`src/rtl/regfile_mp.sv`:
```
`timescale 1ns/1ps
// regfile_mp
// Parametrised register file for the accelerator datapath. It has two
// combinational read ports (S, T) and two write ports (A, B), plus a
// per-register pending scoreboard that the issue stage drives.
//
// Ports:
//   clock        sole clock, every state update happens on its rising edge
//   reset        synchronous active-low reset, sampled on the rising edge
//   rs_num/rt_num        read port S/T register index
//   rs_data/rt_data      read port S/T data (combinational)
//   rs_ready/rt_ready    read port S/T value is valid (not pending or bypassed)
//   wa_en/wa_num/wa_data write port A enable, index, data
//   wb_en/wb_num/wb_data write port B enable, index, data (wins over A)
//   mark_en/mark_num     mark a register as an in-flight destination
//   pending_vec          current pending bits, bit i = register i
//
// Parameters:
//   DATA_W    register width
//   DEPTH     number of registers (power of two, >= 2)
//   ADDR_W    log2(DEPTH)
//   BYPASS    1 = forward same-cycle writes to matching read ports
//   ZERO_REG  1 = register 0 reads as zero, ignores writes, never pending

module regfile_mp #(
    parameter int DATA_W   = 8,
    parameter int DEPTH    = 8,
    parameter int ADDR_W   = 3,
    parameter int BYPASS   = 1,
    parameter int ZERO_REG = 0
) (
    input  logic              clock,
    input  logic              reset,
    input  logic [ADDR_W-1:0] rs_num,
    input  logic [ADDR_W-1:0] rt_num,
    output logic [DATA_W-1:0] rs_data,
    output logic [DATA_W-1:0] rt_data,
    output logic              rs_ready,
    output logic              rt_ready,
    input  logic              wa_en,
    input  logic [ADDR_W-1:0] wa_num,
    input  logic [DATA_W-1:0] wa_data,
    input  logic              wb_en,
    input  logic [ADDR_W-1:0] wb_num,
    input  logic [DATA_W-1:0] wb_data,
    input  logic              mark_en,
    input  logic [ADDR_W-1:0] mark_num,
    output logic [DEPTH-1:0]  pending_vec
);

    logic [DATA_W-1:0] regs [DEPTH];
    logic [DEPTH-1:0]  pending;
    logic [DEPTH-1:0]  pendingNext;

    logic waEff;
    logic wbEff;
    logic markEff;
    logic bypassOn;

    // With a hardwired zero register, any write or mark aimed at index 0 is
    // squashed here, so the storage and scoreboard never see it.
    always_comb begin
        waEff   = wa_en;
        wbEff   = wb_en;
        markEff = mark_en;
        if (ZERO_REG != 0) begin
            if (wa_num == '0)   waEff   = 1'b0;
            if (wb_num == '0)   wbEff   = 1'b0;
            if (mark_num == '0) markEff = 1'b0;
        end
    end

    // Forwarding is only meaningful while out of reset, because the writes
    // presented during a reset cycle will be thrown away at the edge.
    always_comb begin
        bypassOn = (BYPASS != 0) && reset;
    end

    // Scoreboard next state. A mark beats a write to the same register: the
    // write retires an older producer while the mark announces a newer one,
    // so the register must stay pending.
    always_comb begin
        pendingNext = pending;
        for (int i = 0; i < DEPTH; i++) begin
            if (markEff && (mark_num == ADDR_W'(i))) begin
                pendingNext[i] = 1'b1;
            end else if ((waEff && (wa_num == ADDR_W'(i))) ||
                         (wbEff && (wb_num == ADDR_W'(i)))) begin
                pendingNext[i] = 1'b0;
            end
        end
    end

    // Storage and scoreboard registers. Port B is written after port A so
    // that, on an index collision, B's data is the one that lands.
    always_ff @(posedge clock) begin
        if (!reset) begin
            for (int i = 0; i < DEPTH; i++) begin
                regs[i] <= '0;
            end
            pending <= '0;
        end else begin
            if (waEff) regs[wa_num] <= wa_data;
            if (wbEff) regs[wb_num] <= wb_data;
            pending <= pendingNext;
        end
    end

    // Read port S: zero register first, then forwarded write B, then A,
    // then the stored value gated by the scoreboard.
    always_comb begin
        rs_data  = regs[rs_num];
        rs_ready = !pending[rs_num];
        if ((ZERO_REG != 0) && (rs_num == '0)) begin
            rs_data  = '0;
            rs_ready = 1'b1;
        end else if (bypassOn && wbEff && (wb_num == rs_num)) begin
            rs_data  = wb_data;
            rs_ready = 1'b1;
        end else if (bypassOn && waEff && (wa_num == rs_num)) begin
            rs_data  = wa_data;
            rs_ready = 1'b1;
        end
    end

    // Read port T: same priority as port S.
    always_comb begin
        rt_data  = regs[rt_num];
        rt_ready = !pending[rt_num];
        if ((ZERO_REG != 0) && (rt_num == '0)) begin
            rt_data  = '0;
            rt_ready = 1'b1;
        end else if (bypassOn && wbEff && (wb_num == rt_num)) begin
            rt_data  = wb_data;
            rt_ready = 1'b1;
        end else if (bypassOn && waEff && (wa_num == rt_num)) begin
            rt_data  = wa_data;
            rt_ready = 1'b1;
        end
    end

    assign pending_vec = pending;

endmodule

```
`config.mk`:
```
export PLATFORM = ihp-sg13g2
export DESIGN_NAME = regfile_mp
export DESIGN_NICKNAME = d
export VERILOG_FILES = /design/src/rtl/regfile_mp.sv
export SDC_FILE = /design/constraint.sdc
export NUM_CORES = 1
export LEC_CHECK = 0
export ABC_AREA = 0
export BUFFER_PORTS_ARGS = -buffer_cell sg13g2_buf_2
export CORE_AREA = 30 30 158 161
export DETAILED_ROUTE_END_ITERATION = 16
export DIE_AREA = 0 0 188 191
export PLACE_DENSITY = 0.84
export SLEW_MARGIN = 20
export SYNTH_ARGS = -nofsm -noshare
export SYNTH_HDL_FRONTEND = slang
export SYNTH_SLANG_ARGS = --single-unit
```
`constraint.sdc`:
```
create_clock -name clock -period 2.8 [get_ports clock]
set_clock_uncertainty 0.05 [all_clocks]
set_input_delay 0.56 -clock clock [delete_from_list [all_inputs] [get_ports clock]]
set_output_delay 0.56 -clock clock [all_outputs]
set_load 0.01 [all_outputs]
```
==> flow_metrics.env, run 1 <==
export IMPL_grt_max_degree=17
export IMPL_synthesis_area_um2=9640
export IMPL_start_util_pct=58.8
export IMPL_cts_tree="built"
export IMPL_grt_overflow=0
export IMPL_rsz0062_at_grt="no"
export IMPL_ant_nets=0
export IMPL_grt_pass1_vias=5060
export IMPL_holdCritPathClass="flip-flop to flip-flop"
export IMPL_p_leak_nw=415
export IMPL_post_place_ws_ns=0.438
export IMPL_dieArea_um2=35900
export IMPL_worstPathArrival_ns=1.77
export IMPL_path_max_fanout=8
export IMPL_num_antenna_cells=0
export IMPL_gp_congestion=0.551
export IMPL_cp_startpoint="rt_num[2]"
export IMPL_setup_viol=0
export IMPL_yosysWarnings=1
export IMPL_area_growth_syn_to_layout_pct=11.2
export IMPL_critPathCaptureType="primary output"
export IMPL_numCtsBuffers=17
export IMPL_via_count=5261
export IMPL_io_pins=62
export IMPL_synth_ff_type="dfrbpq_1"
export IMPL_setup_slack_ns=0.418
export IMPL_status="finished, violations left"
export IMPL_postCtsHoldBufs=0
export IMPL_reg2reg_depth=3
export IMPL_ctsResizeCount=0
export IMPL_path_class="input port to primary output"
export IMPL_power_w=0.00271
export IMPL_drc=0
export IMPL_yosysTopAreaCell="dfrbpq_1"
export IMPL_startpoint_type="input port"
export IMPL_synth_distinct_cells=33
export IMPL_crit_end="rt_data[3]"
export IMPL_timing_rr_start="regs[5][7]$_DFFE_PP_"
export IMPL_rows=34
export IMPL_path_cells="buf_2, buf_1, mux4_1, mux2_1, nor2_1, o21ai_1, buf_2"
export IMPL_r2r_end="regs[5][7]$_DFFE_PP_"
export IMPL_clk_pin_slew_ns=0.03
export IMPL_antenna_found_initial=0
export IMPL_synth_seq_area_share_pct=36.6
export IMPL_numPortBuffers=61
export IMPL_postSynthAreaPerCell_um2=16.8
export IMPL_drt_wl_total_um=25600
export IMPL_slew_violations=0
export IMPL_post_dp_hpwl_um=19800
export IMPL_die_y_um=191
export IMPL_cp_data_required_time_ns=2.19
export IMPL_gr_usage_all_layers_pct=9.48
export IMPL_synth_top_cell_area_share_pct=36.6
export IMPL_hold_viol_final=0
export IMPL_violations="fanout limit"
export IMPL_cp_depth=7
export IMPL_avgViaCountPerCell=7.36
export IMPL_drv_fanout=1
export IMPL_coreArea_um2=16400
export IMPL_powerDensity_nw_per_um2=253
export IMPL_regToRegSetupSlack_ns=2.10
export IMPL_relSlewSlack_pct=69.9
export IMPL_yosys_top_cells_area="dfrbpq_1 37%, mux4_1 14%, o21ai_1 8.8%"
export IMPL_cts_buffer_depth=2
export IMPL_worst_pin_slew_ns=0.754
export IMPL_post_cts_setup_buffers=0
export IMPL_fin_setup_tns_ns=0
export IMPL_critPathSlowestCell="buf_1"
export IMPL_critPathTopFamily="buffers and inverters"
export IMPL_postSynthCellCount=574
export IMPL_routedWlPerCell_um=35.8
export IMPL_clk_latency_ns=0.34
export IMPL_fin_crit_sh_pct=85.1
export IMPL_period_needed_ns=2.38
export IMPL_cts_htree_levels=4
export IMPL_maxCapViolCount=0
export IMPL_drive_gt1_share_pct=12.9
export IMPL_vdd_drop_max_uv=2800
export IMPL_cp_common_cell="buf_2"
export IMPL_taps=0
export IMPL_drt_iter0_markers=505
export IMPL_max_freq_mhz=420
export IMPL_worst_path_buf_inv=3
export IMPL_die_width_um=188
export IMPL_grt_pass1_wl_um=38000
export IMPL_cts_root_buf="buf_4"
export IMPL_firstDrtPassIters=5
export IMPL_ys_seq_elements=72
export IMPL_worst_path_largest_cell_delay_ns=0.36
export IMPL_cts_sinks=72
export IMPL_final_nets=745
[sequential cells by signal, summed over array words and instances (netlist names)]
register	cells
pending_vec	8
regs	64
[tightest hold or removal path, stage by stage, from the launching register on]
cell and delay, ns:
dfrbpq_1 0.19, nand2_1 0.04, o21ai_1 0.04
[where the power goes]
| part | total, W | switching, W | internal (W) |
|---|---|---|---|
| combinational | 0.000431 | 0.000235 | 0.000196 |
| sequential | 0.00153 | 0.0000474 | 0.00148 |
| clock | 0.000746 | 0.000306 | 0.000440 |
[how the worst min path moves through the flow]
stage	slack [ns]	cells past startpoint	start	end
2_1_floorplan	0.22	2	regs[0][0]$_DFFE_PP_	regs[0][0]$_DFFE_PP_
3_3_place_gp	0.23	2	regs[1][0]$_DFFE_PP_	regs[1][0]$_DFFE_PP_
3_5_place_dp	0.24	2	regs[1][0]$_DFFE_PP_	regs[1][0]$_DFFE_PP_
4_1_cts	0.25	2	regs[1][0]$_DFFE_PP_	regs[1][0]$_DFFE_PP_
5_1_grt	0.27	2	regs[2][2]$_DFFE_PP_	regs[2][2]$_DFFE_PP_
6_report	0.25	2	regs[1][0]$_DFFE_PP_	regs[1][0]$_DFFE_PP_
[layout by cell type, fill, tap and decap left out, types with 8 or more instances in the layout]
cell type,Yosys,routed
dfrbpq_1,72,72
mux4_1,36,36
a22oi_1,48,48
or2_1,8,8
nand3_1,20,20
nand2_1,71,71
nor2b_1,16,16
nor2_1,25,25
xnor2_1,12,12
buf_2,23,64
tiehi,1,72
inv_1,10,18
nor3_1,10,10
o21ai_1,93,93
buf_8,9,16
mux2_1,26,26
and3_1,10,10
buf_1,28,54
[synthesized netlist by cell type, drive strengths merged, types with 8 or more instances]
cell type and number:
a22oi 48, nor2 26, nand2 74, buf 73
nor3 11, xnor2 12, nand3 20, inv 10
dfrbpq 72, or2 8, mux2 26, o21ai 93
mux4 36, and3 10, nor2b 17
[layer usage]
layer	GRT usage, %	wire length [um]
Metal5	0.00962	170
Metal4	1.23	3090
Metal3	14.2	10600
Metal2	23.8	11700
[cells by family after synthesis]
| logic type | Yosys count | share of synthesized area, % |
|---|---|---|
| muxes | 62 | 19.1 |
| DFF | 72 | 36.6 |
| buffers and inverters | 83 | 9.32 |
| and+or+nand+nor | 189 | 17.0 |
| AOI/OAI and AO/OA | 155 | 16.1 |
| xor gates and xnor gates | 12 | 1.81 |
| other | 1 | 0.0753 |
[layout make-up]
class | count | area, um2
fill | 816 | 5690
inverter | 10 | 54.4
clock inverter | 8 | 43.5
clock buffer | 17 | 392
multi-input combinational | 418 | 5210
tie | 72 | 523
sequential | 72 | 3530
timing repair buffer | 118 | 973
[per-stage QoR]
stage / hold WS [ns] / utilization [%] / instance area, um2 / instances
2_1_floorplan: 0.222 / - / 10200 / 645
3_3_place_gp: 0.234 / 62.7 / 10300 / 690
3_5_place_dp: 0.239 / 62.7 / 10300 / 690
4_1_cts: 0.249 / 65.3 / 10700 / 715
5_1_grt: 0.269 / 65.3 / 10700 / 715
6_report: 0.254 / 65.3 / 10700 / 715
No activity file was read; power rests on OpenSTA's default activity.
==> inputs of run 2 (changes only) <==
MAX_ROUTING_LAYER = Metal4   (was unset)
==> flow_metrics.env, run 2 (synthesized netlist as in run 1, its figures left out) <==
export IMPL_routedWlPerCell_um=35.7
export IMPL_drc=0
export IMPL_antenna_found_initial=0
export IMPL_cp_data_required_time_ns=2.19
export IMPL_r2r_end="regs[5][7]$_DFFE_PP_"
export IMPL_multiInputGateArea_um2=5210
export IMPL_reg2reg_depth=3
export IMPL_holdCritPathClass="flip-flop to flip-flop"
export IMPL_cts_sinks=72
export IMPL_regToRegSetupSlack_ns=2.09
export IMPL_drv_fanout=1
export IMPL_largest_register="regs"
export IMPL_final_nets=745
export IMPL_numCtsBuffers=17
export IMPL_coreArea_um2=16400
export IMPL_numPortBuffers=61
export IMPL_timing_rr_start="regs[5][7]$_DFFE_PP_"
export IMPL_hold_path_depth=2
export IMPL_p_leak_nw=415
export IMPL_drive_gt1_share_pct=12.9
export IMPL_status="finished, violations left"
export IMPL_cts_root_buf="buf_4"
export IMPL_postCtsHoldBufs=0
export IMPL_grt_pass1_wl_um=38100
export IMPL_avgViaCountPerCell=7.21
export IMPL_cts_htree_levels=4
export IMPL_nFillCells=816
export IMPL_largest_register_ffs=64
export IMPL_hold_viol_final=0
export IMPL_final_common_cell="o21ai_1"
export IMPL_worstPathArrival_ns=1.76
export IMPL_io_pins=62
export IMPL_gp_congestion=0.687
export IMPL_drt_iter0_markers=537
export IMPL_setup_slack_ns=0.427
export IMPL_rsz0062_at_grt="no"
export IMPL_clk_pin_slew_ns=0.03
export IMPL_layoutNonFillerInstCount=715
export IMPL_cts_tree="built"
export IMPL_ctsResizeCount=0
export IMPL_startpoint_type="input port"
export IMPL_rows=34
export IMPL_fin_crit_sh_pct=84.8
export IMPL_post_dp_hpwl_um=19800
export IMPL_violations="fanout limit"
export IMPL_worst_pin_slew_ns=0.779
export IMPL_slew_violations=0
export IMPL_die_width_um=188
export IMPL_firstDrtPassIters=4
export IMPL_taps=0
export IMPL_gr_usage_all_layers_pct=13.2
export IMPL_max_freq_mhz=421
export IMPL_via_count=5153
export IMPL_worstHoldStart="regs[1][0]$_DFFE_PP_"
export IMPL_powerDensity_nw_per_um2=253
export IMPL_dp_cells=690
export IMPL_start_util_pct=58.8
export IMPL_regArea_um2=3530
export IMPL_vdd_drop_max_uv=2800
export IMPL_maxCapViolCount=0
export IMPL_path_class="input port to primary output"
export IMPL_post_place_ws_ns=0.438
export IMPL_grt_pass1_vias=5107
export IMPL_whs_ns=0.253
export IMPL_post_cts_setup_buffers=0
export IMPL_grt_overflow=0
export IMPL_cts_buffer_depth=2
export IMPL_critPathCaptureType="primary output"
export IMPL_min_to="regs[1][0]$_DFFE_PP_"
export IMPL_dieArea_um2=35900
export IMPL_grt_max_degree=17
export IMPL_period_needed_ns=2.37
export IMPL_fin_setup_tns_ns=0
export IMPL_final_cell_mix="93 x o21ai_1, 72 x dfrbpq_1, 72 x tiehi"
export IMPL_area_growth_syn_to_layout_pct=11.2
export IMPL_path_max_fanout=8
export IMPL_num_antenna_cells=0
export IMPL_setup_viol=0
export IMPL_clk_latency_ns=0.34
export IMPL_die_y_um=191
export IMPL_relSlewSlack_pct=68.9
export IMPL_drt_wl_total_um=25500
export IMPL_ant_nets=0
-- run 2: final cells by class --
cell class / instances / share of cell area (%)
clock buffer: 17 / 3.66
clock inverter: 8 / 0.406
inverter: 10 / 0.508
multi-input combinational: 418 / 48.6
sequential: 72 / 32.9
tie: 72 / 4.87
timing repair buffer: 118 / 9.07
-- run 2: routing by layer --
metal,vias up,global-route usage [%],wire length [um]
Metal1,2378,-,-
Metal4,0,1.48,3010
Metal3,385,14.2,10800
Metal5,-,-,0
Metal2,2390,23.5,11800
-- run 2: how the worst max path moves through the flow --
stage | startpoint | endpoint | slack, ns | cells after the start
3_3_place_gp | rt_num[2] | rt_data[2] | 0.48 | 7
5_1_grt | rt_num[2] | rt_data[3] | 0.35 | 7
4_1_cts | rt_num[2] | rt_data[3] | 0.43 | 7
6_report | rt_num[2] | rt_data[3] | 0.43 | 7
2_1_floorplan | rs_num[2] | rs_data[0] | 0.84 | 6
3_5_place_dp | rt_num[2] | rt_data[3] | 0.44 | 7
-- run 2: report_power, final --
group,switching [W],internal [W],total (W)
registers,0.0000474,0.00148,0.00153
logic,0.000235,0.000196,0.000431
clock network,0.000306,0.000440,0.000746
total,0.000588,0.00212,0.00271
-- run 2: critical path, cell delays in order --
cell     delay (ns)
buf_2          0.14
buf_1          0.35
mux4_1         0.33
mux2_1         0.13
nor2_1         0.07
o21ai_1        0.08
buf_2          0.10
-- run 2: through the flow --
step	power, W	util (%)	cell area, um2
after floorplan	0.00184	-	10200
after global placement	0.00194	62.7	10300
after detailed placement	0.00196	62.7	10300
after CTS	0.00270	65.3	10700
after global routing	0.00279	65.3	10700
final	0.00271	65.3	10700
==> inputs of run 3 (changes only) <==
CORE_AREA = 30 30 164 167   (was 30 30 158 161)
DIE_AREA = 0 0 194 197   (was 0 0 188 191)
PLACE_DENSITY = 0.81   (was 0.84)
clock period = 1.95 ns   (was 2.8 ns; I/O delays follow)
==> flow_metrics.env, run 3 (synthesized netlist as in run 1, its figures left out) <==
export IMPL_critPathCaptureType="primary output"
export IMPL_ctsResizeCount=0
export IMPL_drv_fanout=1
export IMPL_start_util_pct=53.1
export IMPL_path_max_fanout=8
export IMPL_drt_iter0_markers=400
export IMPL_firstDrtPassIters=5
export IMPL_drt_wl_total_um=25800
export IMPL_cts_sinks=72
export IMPL_io_pins=62
export IMPL_numCtsBuffers=17
export IMPL_post_dp_hpwl_um=20500
export IMPL_routedWlPerCell_um=35.3
export IMPL_drc=0
export IMPL_setup_viol=0
export IMPL_drive_gt1_share_pct=14.4
export IMPL_final_nets=760
export IMPL_post_cts_setup_buffers=0
export IMPL_powerDensity_nw_per_um2=358
export IMPL_relSlewSlack_pct=77.5
export IMPL_vdd_drop_max_uv=6660
export IMPL_cts_buffer_depth=2
export IMPL_cts_htree_levels=4
export IMPL_worstPathArrival_ns=1.44
export IMPL_use_metal3_pct=13.9
export IMPL_violations="fanout limit"
export IMPL_slew_violations=0
export IMPL_largest_register_ffs=64
export IMPL_period_needed_ns=1.88
export IMPL_status="finished, violations left"
export IMPL_power_w=0.00391
export IMPL_gp_congestion=0.680
export IMPL_cts_root_buf="buf_4"
export IMPL_max_freq_mhz=531
export IMPL_num_antenna_cells=0
export IMPL_gr_usage_all_layers_pct=12.5
export IMPL_via_count=5307
export IMPL_clk_latency_ns=0.34
export IMPL_fin_setup_tns_ns=0
export IMPL_final_common_cell="o21ai_1"
export IMPL_ant_nets=0
export IMPL_grt_overflow=0
export IMPL_grt_max_degree=17
export IMPL_hold_viol_final=0
export IMPL_whs_ns=0.217
export IMPL_holdCritPathClass="input port to flip-flop"
export IMPL_grt_pass1_vias=5147
export IMPL_worst_pin_slew_ns=0.564
export IMPL_metal2_usage_pct=22.3
export IMPL_final_cell_mix="93 x o21ai_1, 73 x buf_2, 72 x dfrbpq_1, 72 x tiehi, 71 x nand2_1"
export IMPL_antenna_found_initial=0
export IMPL_rows=36
export IMPL_grt_pass1_wl_um=38100
export IMPL_die_y_um=197
export IMPL_die_width_um=194
export IMPL_numPortBuffers=61
export IMPL_p_leak_nw=512
export IMPL_nFillCells=962
export IMPL_dieArea_um2=38200
export IMPL_grt_use_metal4_pct=0.879
export IMPL_maxCapViolCount=0
export IMPL_avgViaCountPerCell=7.27
export IMPL_postCtsHoldBufs=0
export IMPL_coreArea_um2=18200
export IMPL_cts_tree="built"
export IMPL_clk_pin_slew_ns=0.03
export IMPL_rsz0062_at_grt="no"
export IMPL_cp_data_required_time_ns=1.51
export IMPL_fin_crit_sh_pct=96.5
export IMPL_path_class="input port to primary output"
export IMPL_grt_busiest_layer="Metal2"
export IMPL_startpoint_type="input port"
export IMPL_area_growth_syn_to_layout_pct=13.1
export IMPL_taps=0
export IMPL_largest_register="regs"
## run 3: cell types whose count changed in the layout (fill, tap and decap cells not counted)
cell   delta
buf_4     +1
buf_2     +9
buf_1     +2
buf_8     +3
## run 3: through the flow
step / cell area [um2] / util, % / std cells / worst slack, ns
2_1_floorplan: 10200 / - / 645 / 0.330
3_3_place_gp: 10500 / 57.6 / 705 / 0.106
3_5_place_dp: 10500 / 57.6 / 705 / 0.0826
4_1_cts: 10900 / 60.0 / 730 / 0.0806
5_1_grt: 10900 / 60.0 / 730 / 0.0248
6_report: 10900 / 60.0 / 730 / 0.0683
## run 3: power breakdown
part / switching, W / internal (W) / total, W
sequential: 0.0000661 / 0.00213 / 0.00220
clock: 0.000447 / 0.000631 / 0.00108
combinational: 0.000343 / 0.000289 / 0.000632
total: 0.000855 / 0.00305 / 0.00391
## run 3: path summary, 6_finish.rpt
| kind | to | startpoint | slack, ns | cells past startpoint |
|---|---|---|---|---|
| setup / recovery | rt_data[4] | rt_num[1] | 0.07 | 8 |
| hold / removal | pending_vec[3]$_SDFFE_PN0P_ | mark_num[1] | 0.22 | 3 |
| setup reg to reg | regs[7][7]$_DFFE_PP_ | regs[7][7]$_DFFE_PP_ | 1.26 | 3 |
| hold reg to reg | regs[0][7]$_DFFE_PP_ | regs[0][7]$_DFFE_PP_ | 0.25 | 2 |
## run 3: critical path: stages
cell	delay [ns]
buf_2	0.11
buf_1	0.26
buf_1	0.16
mux4_1	0.15
mux2_1	0.12
nor2_1	0.07
o21ai_1	0.08
buf_2	0.10
## run 3: cell type report
| type | instances | area [um2] | share of cell area [%] |
|---|---|---|---|
| Sequential cell | 72 | 3530 | 32.4 |
| Timing Repair Buffer | 133 | 1150 | 10.6 |
| Clock buffer | 17 | 392 | 3.59 |
| Clock inverter | 8 | 43.5 | 0.399 |
| Multi-Input combinational cell | 418 | 5210 | 47.8 |
| Inverter | 10 | 54.4 | 0.499 |
| Tie cell | 72 | 523 | 4.79 |
## run 3: per-layer routing
metal	vias to the layer above	wire length, um
Metal3	402	11100
Metal4	0	2560
Metal5	-	0
Metal2	2500	12100
Metal1	2405	-
